===== config.mk =====
export PLATFORM = asap7
export DESIGN_NAME = instr_loader24
export DESIGN_NICKNAME = d
export VERILOG_FILES = /design/src/rtl/instr_loader24.sv
export SDC_FILE = /design/constraint.sdc
export NUM_CORES = 1
export LEC_CHECK = 0
export ABC_AREA = 1
export BUFFER_PORTS_ARGS = -buffer_cell BUFx2_ASAP7_75t_R
export CORE_ASPECT_RATIO = 0.7
export CORE_MARGIN = 1.5
export CORE_UTILIZATION = 60
export CORNER = TC
export DETAILED_ROUTE_END_ITERATION = 10
export PLACE_DENSITY = 0.89
export REMOVE_ABC_BUFFERS = 1
export SLEW_MARGIN = 10
export SYNTH_ARGS = -nofsm -noshare
export SYNTH_HDL_FRONTEND = slang
export SYNTH_SLANG_ARGS = --single-unit

===== constraint.sdc =====
# times in ps, capacitances in fF
create_clock -name clk -period 400 [get_ports clk]
set_input_delay 80 -clock clk [delete_from_list [all_inputs] [get_ports clk]]
set_output_delay 80 -clock clk [all_outputs]
set_load 1 [all_outputs]

===== src/rtl/instr_loader24.sv =====
// Byte-stream program loader: parses a length/payload/checksum frame and writes
// 24-bit words sequentially into the instruction memory write port.
module instr_loader24 #(
    parameter int unsigned address_parameter = 10,
    parameter int unsigned TIMEOUT           = 100000
) (
    input  logic                         clk,
    input  logic                         rst,
    input  logic                         start,
    input  logic                         in_valid,
    input  logic [7:0]                   in_data,
    output logic                         in_ready,
    output logic                         wr_en,
    output logic [address_parameter-1:0] wr_addr,
    output logic [23:0]                  wr_data,
    output logic                         busy,
    output logic                         done,
    output logic                         err,
    output logic [1:0]                   err_code,
    output logic [address_parameter:0]   words_loaded
);

    localparam int unsigned AW = address_parameter;
    localparam int unsigned TW = $clog2(TIMEOUT + 1);
    localparam logic [TW-1:0] TmoLast  = TW'(TIMEOUT - 1);
    localparam logic [16:0]   MaxWords = 17'(2 ** AW);

    typedef enum logic [2:0] {
        StIdle,
        StLenHi,
        StLenLo,
        StWord,
        StCheck,
        StDone,
        StError
    } state_e;

    state_e          r_state;
    state_e          w_state_next;
    logic [1:0]      r_err_code;
    logic [1:0]      w_code_next;
    logic [15:0]     r_len;
    logic [7:0]      r_xor;
    logic [1:0]      r_byte_idx;
    logic [15:0]     r_word_buf;
    logic [TW-1:0]   r_tmo;
    logic [AW:0]     r_words_loaded;
    logic            r_wr_en;
    logic [AW-1:0]   r_wr_addr;
    logic [23:0]     r_wr_data;

    logic            w_busy;
    logic            w_idle_like;
    logic            w_start_ok;
    logic            w_accept;
    logic            w_tmo_hit;
    logic            w_word_last;
    logic [15:0]     w_len;

    always_comb begin
        w_busy      = (r_state == StLenHi) || (r_state == StLenLo) ||
                      (r_state == StWord)  || (r_state == StCheck);
        w_idle_like = (r_state == StIdle) || (r_state == StDone) || (r_state == StError);
        w_start_ok  = start && w_idle_like;
        w_accept    = in_valid && w_busy;
        w_len       = {r_len[15:8], in_data};
        w_tmo_hit   = w_busy && !w_accept && (r_tmo == TmoLast);
        w_word_last = (r_byte_idx == 2'd2) &&
                      ((17'(r_words_loaded) + 17'd1) == {1'b0, r_len});
    end

    always_comb begin
        w_state_next = r_state;
        w_code_next  = r_err_code;
        unique case (r_state)
            StIdle, StDone, StError: begin
                if (start) begin
                    w_state_next = StLenHi;
                    w_code_next  = 2'd0;
                end
            end
            StLenHi: begin
                if (w_accept) w_state_next = StLenLo;
            end
            StLenLo: begin
                if (w_accept) begin
                    if ({1'b0, w_len} > MaxWords) begin
                        w_state_next = StError;
                        w_code_next  = 2'd1;
                    end else if (w_len == 16'd0) begin
                        w_state_next = StCheck;
                    end else begin
                        w_state_next = StWord;
                    end
                end
            end
            StWord: begin
                if (w_accept && w_word_last) w_state_next = StCheck;
            end
            StCheck: begin
                if (w_accept) begin
                    if (in_data == r_xor) begin
                        w_state_next = StDone;
                    end else begin
                        w_state_next = StError;
                        w_code_next  = 2'd2;
                    end
                end
            end
            default: w_state_next = StIdle;
        endcase
        // A timeout can only fire on a cycle without an accept, so it never races a decision.
        if (w_tmo_hit) begin
            w_state_next = StError;
            w_code_next  = 2'd3;
        end
    end

    always_ff @(posedge clk) begin
        if (rst) begin
            r_state        <= StIdle;
            r_err_code     <= 2'd0;
            r_len          <= 16'd0;
            r_xor          <= 8'd0;
            r_byte_idx     <= 2'd0;
            r_word_buf     <= 16'd0;
            r_tmo          <= '0;
            r_words_loaded <= '0;
            r_wr_en        <= 1'b0;
            r_wr_addr      <= '0;
            r_wr_data      <= 24'd0;
        end else begin
            r_state    <= w_state_next;
            r_err_code <= w_code_next;
            r_wr_en    <= 1'b0;
            if (w_start_ok) begin
                r_xor          <= 8'd0;
                r_byte_idx     <= 2'd0;
                r_tmo          <= '0;
                r_words_loaded <= '0;
            end else if (w_accept) begin
                r_tmo <= '0;
                r_xor <= r_xor ^ in_data;
                if (r_state == StLenHi) r_len[15:8] <= in_data;
                if (r_state == StLenLo) r_len[7:0]  <= in_data;
                if (r_state == StWord) begin
                    unique case (r_byte_idx)
                        2'd0: begin
                            r_word_buf[15:8] <= in_data;
                            r_byte_idx       <= 2'd1;
                        end
                        2'd1: begin
                            r_word_buf[7:0] <= in_data;
                            r_byte_idx      <= 2'd2;
                        end
                        default: begin
                            r_wr_en        <= 1'b1;
                            r_wr_addr      <= r_words_loaded[AW-1:0];
                            r_wr_data      <= {r_word_buf, in_data};
                            r_words_loaded <= r_words_loaded + {{AW{1'b0}}, 1'b1};
                            r_byte_idx     <= 2'd0;
                        end
                    endcase
                end
            end else if (w_busy) begin
                r_tmo <= r_tmo + TW'(1);
            end
        end
    end

    assign in_ready     = w_busy;
    assign busy         = w_busy;
    assign done         = (r_state == StDone);
    assign err          = (r_state == StError);
    assign err_code     = r_err_code;
    assign words_loaded = r_words_loaded;
    assign wr_en        = r_wr_en;
    assign wr_addr      = r_wr_addr;
    assign wr_data      = r_wr_data;

endmodule


==> reports/metrics.yaml, run 1 <==
status: "finished clean"
drc_errors: 0
ant_nets: 0
ys_warn_count: 1
pre_cts_ws_ps: 36.50
holdWs_ps: 30.76
numPortBuffers: 63
cts_buffer_depth: 2
p_per_area_nw_per_um2: 9110
cp_num_buf_inv: 0
clk_root_buffer_cell: "BUFx4"
syn_area_sq_um: 86.49
start_kind: "flop"
synth.distinct_cells: 32
first_iter_violations: 97
critPathKind: "flop to flop"
first_pass_iters: 4
cts_tree: "built"
synth_ff_type: "DFFHQNx1"
vias_per_cell: 7.177
coreArea_sq_um: 139.1
setup.worst_path.end_class: "flop"
critPathMaxStageDelay_ps: 87
worst_pin_slew_ps: 145.6
die_height_microns: 13.05
core.rowCount: 36
critPathMostFrequentCell: "NOR2x2"
cp_cell_sequence: "NOR2x2 > NAND2x2 > NOR2x2 > NAND2x2 > NAND2x1 > AOI21x1 > NOR2x1 > NOR2x2 > NAND3x1 > AOI21x1 > NOR3x1 > NOR2x1"
htreeDepth: 3
grt_pass1_vias: 5423
synthTopCellsByArea: "DFFHQNx1, OA21x2, NAND2x1, INVx1, OA211x2"
fin_crit_ps: 369.1
ys_seq_area_frac: 0.3709
final.period_utilization: 0.9228
relSlewSlack: 0.5451
grt_max_degree: 45
slew_viol_final: 0
synth_area_per_cell_sq_um: 0.1227
regToRegSetupSlack_ps: 31
dp.cells: 813
cts.sinks: 110
path_clk_slew_ps: 33
dp_hpwl_mm: 1.211
crit_fanout: 8
final_cell_count_no_fill: 829
postCtsSetupBuffers: 0
gp_congestion: 0.5775
cp_top_family: "simple AND/OR/NAND/NOR gates"
routed_wl_mm: 1.604
grt.total_usage: 0.08771
ys_ff_latch: 110
io_pins: 64
rsz0062_at_grt: "false"
via_count: 5950
finalSetupViolCount: 0
crit_arrival_ps: 424
clkLatencyLatePin_ps: 70
p_leak_nw: 90.18
hp-class: "input port to flop"
die_x_microns: 17.35
timing.fmax_ghz: 2.709
fin_ws_ps: 30.90
skew_ps: 6.521
ctsHoldBuffers: 0
grt_first_pass_wirelength_mm: 2.609
nNetsFinal: 764
antenna_cells: 0
n_fill_cell: 711
cts_buffers: 9
die-area_sq_um: 226.3
drv_cap: 0
drive_above_1_share: 0.3487
ir_drop_v: 0.003851
async_flop_share: 0
synth_top_area_share: 0.3709
syn_to_final_growth_pct: 7.720
cp.required_ps: 454
hold_viol: 0
tns_ps: 0
wl_per_cell_microns: 1.935
start_util: 0.6218
syn_inst: 705
yosys.area.top_type: "DFFHQNx1"
grt_overflow_total: 0
cts_resized: 0
slowest_stage: "DFFHQNx1"
[cell families (layout without fill, tap and decap cells)]
| group | Yosys count | count (layout) | synth area share |
|---|---|---|---|
| flip-flops | 110 | 110 | 0.3709 |
| AND/OR/NAND/NOR | 236 | 236 | 0.2771 |
| XOR/XNOR | 13 | 13 | 0.02411 |
| AO/OA/AOI/OAI | 183 | 183 | 0.2254 |
| buffers and inverters | 163 | 215 | 0.1025 |
[metal layers]
| metal | wire, microns | vias up | GRT usage |
|---|---|---|---|
| M5 | 28 | 2 | 0.01305 |
| M2 | 651 | 3162 | 0.2174 |
| M4 | 196 | 43 | 0.02989 |
| M7 | 0 | - | 0 |
| M1 | - | 2357 | - |
| M6 | 0 | 0 | 0 |
| M3 | 727 | 386 | 0.1659 |
[sequential cells by signal, summed over array words and instances, names as in the netlist]
| register | count |
|---|---|
| r_byte_idx | 2 |
| r_word_buf | 16 |
| r_tmo | 17 |
| words_loaded | 11 |
| err_code | 2 |
| wr_en | 1 |
| r_len | 16 |
| wr_addr | 10 |
| r_state | 3 |
| wr_data | 24 |
| r_xor | 8 |
[final timing paths]
path,from,end,depth (start not counted)
worst max-delay path,words_loaded[1],r_state[2],12
worst min-delay path,rst,wr_addr[0],2
worst max register to register,words_loaded[1],r_state[2],12
worst min register to register,r_word_buf[4],wr_data[12],2
[layout by cell type, fill, tap and decap left out, drive strengths merged]
cell,count
INV,128
AOI21,23
NOR2,52
NOR3,8
OA21,75
NAND3,15
AND3,27
DFFHQN,110
OR3,6
XNOR2,10
XOR2,3
NAND2,90
BUF,85
OAI21,21
OR4,6
AND4,10
AND5,1
AO21,26
AND2,21
CKINVDC,2
OA211,38
[Yosys cell counts (3+ instances only)]
library cell,count
AND2x2,21
AND3x1,26
AND4x1,9
AO21x1,26
AOI21x1,23
BUFx2,28
BUFx3,4
BUFx6f,6
DFFHQNx1,110
INVx1,120
INVx2,3
NAND2x1,82
NAND2x2,8
NAND3x1,12
NAND3x2,3
NOR2x1,46
NOR2x2,6
NOR3x1,7
OA211x2,38
OA21x2,75
OAI21x1,21
OR3x1,6
OR4x1,5
XNOR2x2,10
XOR2x2,3
[through the flow]
stage	power [W]	cell area, sq um	util
6_report	0.0008488	93.17	0.6698
3_3_place_gp	0.0006722	91.01	0.6543
2_1_floorplan	0.0006306	83.22	-
3_5_place_dp	0.0006792	91.01	0.6543
5_1_grt	0.0008715	93.17	0.6698
4_1_cts	0.0008488	93.17	0.6698
[final cells by class]
| class | instances | area, sq um | share of cell area |
|---|---|---|---|
| Sequential cell | 110 | 32.08 | 0.3443 |
| Timing Repair Buffer | 74 | 5.672 | 0.06088 |
| Clock buffer | 11 | 1.196 | 0.01283 |
| Tap cell | 72 | 2.100 | 0.02254 |
| Multi-Input combinational cell | 432 | 45.55 | 0.4889 |
| Clock inverter | 5 | 0.9623 | 0.01033 |
| Inverter | 125 | 5.613 | 0.06025 |
[where the power goes]
group / total [W] / leakage [nW] / internal (W) / switching (W)
logic: 0.000275 / 63.8 / 0.000111 / 0.000163
clock network: 0.000181 / 2.21 / 0.0000634 / 0.000117
registers: 0.000394 / 24.1 / 0.000364 / 0.0000296
total: 0.000849 / 90.2 / 0.000538 / 0.000310
No activity file was read; power rests on OpenSTA's default activity.
==> inputs of run 2 (changes only) <==
--- a/config.mk
+++ b/config.mk
@@ -9,11 +9,13 @@
 export BUFFER_PORTS_ARGS = -buffer_cell BUFx2_ASAP7_75t_R
 export CORE_ASPECT_RATIO = 0.7
 export CORE_MARGIN = 1.5
-export CORE_UTILIZATION = 60
+export CORE_UTILIZATION = 61
 export CORNER = TC
 export DETAILED_ROUTE_END_ITERATION = 10
-export PLACE_DENSITY = 0.89
+export GPL_TIMING_DRIVEN = 0
+export PLACE_DENSITY = 0.9
 export REMOVE_ABC_BUFFERS = 1
+export SKIP_LAST_GASP = 1
 export SLEW_MARGIN = 10
 export SYNTH_ARGS = -nofsm -noshare
 export SYNTH_HDL_FRONTEND = slang
==> constraint.sdc (replaced) <==
# times in ps, capacitances in fF
create_clock -name clk -period 440 [get_ports clk]
set_input_delay 88 -clock clk [delete_from_list [all_inputs] [get_ports clk]]
set_output_delay 88 -clock clk [all_outputs]
set_load 1 [all_outputs]
==> run 2 against run 1 <==
Effect of this change:
- combinational power decreased by 11%
- maximum frequency decreased by 13%
- utilization increased by 0.76 points
- sequential share of layout area decreased by 0.098 points
- total power decreased by 8.3%
- clock power decreased by 3%
- critical path depth decreased by 4
- clock-buffer cell count decreased by 1
- clock skew increased by 0.19 ps
- worst hold slack improved by 6.6 ps
- final cell count decreased by 0.97%
- largest cell class unchanged
==> reports/metrics.yaml, run 2 (synthesis results as in run 1) <==
status: "finished clean"
place_area_sq_um: 90.66
crit_fanout: 43
gp_congestion: 0.5558
grt_pass1_vias: 5513
dp_hpwl_mm: 1.206
timing.fmax_ghz: 2.359
start_kind: "flop"
nNetsFinal: 756
die_height_microns: 12.96
postCtsSetupBuffers: 0
finalSetupViolCount: 0
p_per_area_nw_per_um2: 8325
final_common_cell: "INVx1"
slew_viol_final: 0
die_x_microns: 17.23
cts_buffer_depth: 2
dp.cells: 805
setup.worst_path.end_class: "flop"
multi_input_area_sq_um: 45.62
worst_pin_slew_ps: 184.0
htreeDepth: 3
clkLatencyLatePin_ps: 70
cts_buffers: 9
cts_tree: "built"
drive_above_1_share: 0.3471
grt_max_degree: 44
grt_overflow_total: 0
drv_cap: 0
p_leak_nw: 90.49
mostFrequentLayoutCells: "INVx1, DFFHQNx1, NAND2x1"
seqCellArea_sq_um: 32.11
core.rowCount: 36
clk_root_buffer_cell: "BUFx4"
hold_viol: 0
vias_per_cell: 7.263
relSlewSlack: 0.4250
path_clk_slew_ps: 34
rsz0062_at_grt: "false"
ant_nets: 0
antenna_cells: 0
cts.sinks: 110
regToRegSetupSlack_ps: 16
skew_ps: 6.714
n_fill_cell: 630
wl_per_cell_microns: 1.961
hp-class: "input port to flop"
routed_wl_mm: 1.610
critPathKind: "flop to flop"
ir_drop_v: 0.003313
grt.total_usage: 0.08717
ctsHoldBuffers: 0
post-route-cell-area_sq_um: 93.52
coreArea_sq_um: 138.0
drc_errors: 0
via_count: 5963
cp.required_ps: 506
die-area_sq_um: 223.3
syn_to_final_growth_pct: 8.125
grt_first_pass_wirelength_mm: 2.599
start_util: 0.6265
final_cell_count_no_fill: 821
first_pass_iters: 4
fin_crit_ps: 423.9
io_pins: 64
numPortBuffers: 63
first_iter_violations: 179
final.period_utilization: 0.9635
largest_reg_flops: 24
crit_arrival_ps: 490
run 2: cell count changes in the layout (fill, tap and decap cells not counted), moves of 2 or more:
cell / before / now
BUFx3: 9 / 0
BUFx10: 1 / 3
BUFx6f: 2 / 0
CKINVDCx10: 0 / 2
DFFHQNx1: 110 / 108
DFFHQNx2: 0 / 2
INVx5: 3 / 1
run 2: worst max-delay path, cell delays in order, from the launching register on:
cell	delay, ps
DFFHQNx2	87
INVx1	40
AND3x1	48
AND3x2	61
BUFx10	39
BUFx10	29
INVx4	33
OR3x1	40
OA211x2	35
run 2: repair_timing:
action,4_1_cts,5_1_grt
gates cloned,0,0
gates resized for setup,3,3
setup endpoints to repair,43,6
run 2: where the power goes:
part | internal [W] | total (W) | switching (W)
clock | 0.0000598 | 0.000176 | 0.000116
sequential | 0.000331 | 0.000358 | 0.0000266
combinational | 0.0000971 | 0.000244 | 0.000147
run 2: worst paths after layout:
path,startpoint,end,depth (start not counted)
max,r_state[0],words_loaded[7],8
min,rst,err_code[1],2
max reg2reg,r_state[0],words_loaded[7],8
min reg2reg,r_word_buf[12],wr_data[20],2
run 2: final cells by class:
cell class	instances	area share
tap	72	0.02245
clock inverter	6	0.01715
multi-input combinational	432	0.4878
inverter	125	0.06034
sequential	110	0.3433
clock buffer	10	0.01200
timing repair buffer	66	0.05691
run 2: layer usage:
layer	vias up	GRT usage	routed length [microns]
M6	0	0	0
M4	43	0.02728	188
M5	0	0.01334	27
M1	2341	-	-
M2	3199	0.2126	656
M7	-	0	0
M3	380	0.1696	737
run 2: metrics by stage:
step,setup TNS [ps],hold slack [ps],util,worst slack (ps),power (W)
after floorplan,-1103,63.14,-,-58.94,0.0005733
after global placement,-5429,63.26,0.6514,-161.8,0.0006051
after detailed placement,-430.7,64.26,0.6567,-43.35,0.0006110
after CTS,0,35.29,0.6768,5.071,0.0007763
after global routing,0,34.33,0.6774,1.617,0.0007991
final,0,37.35,0.6774,16.05,0.0007785
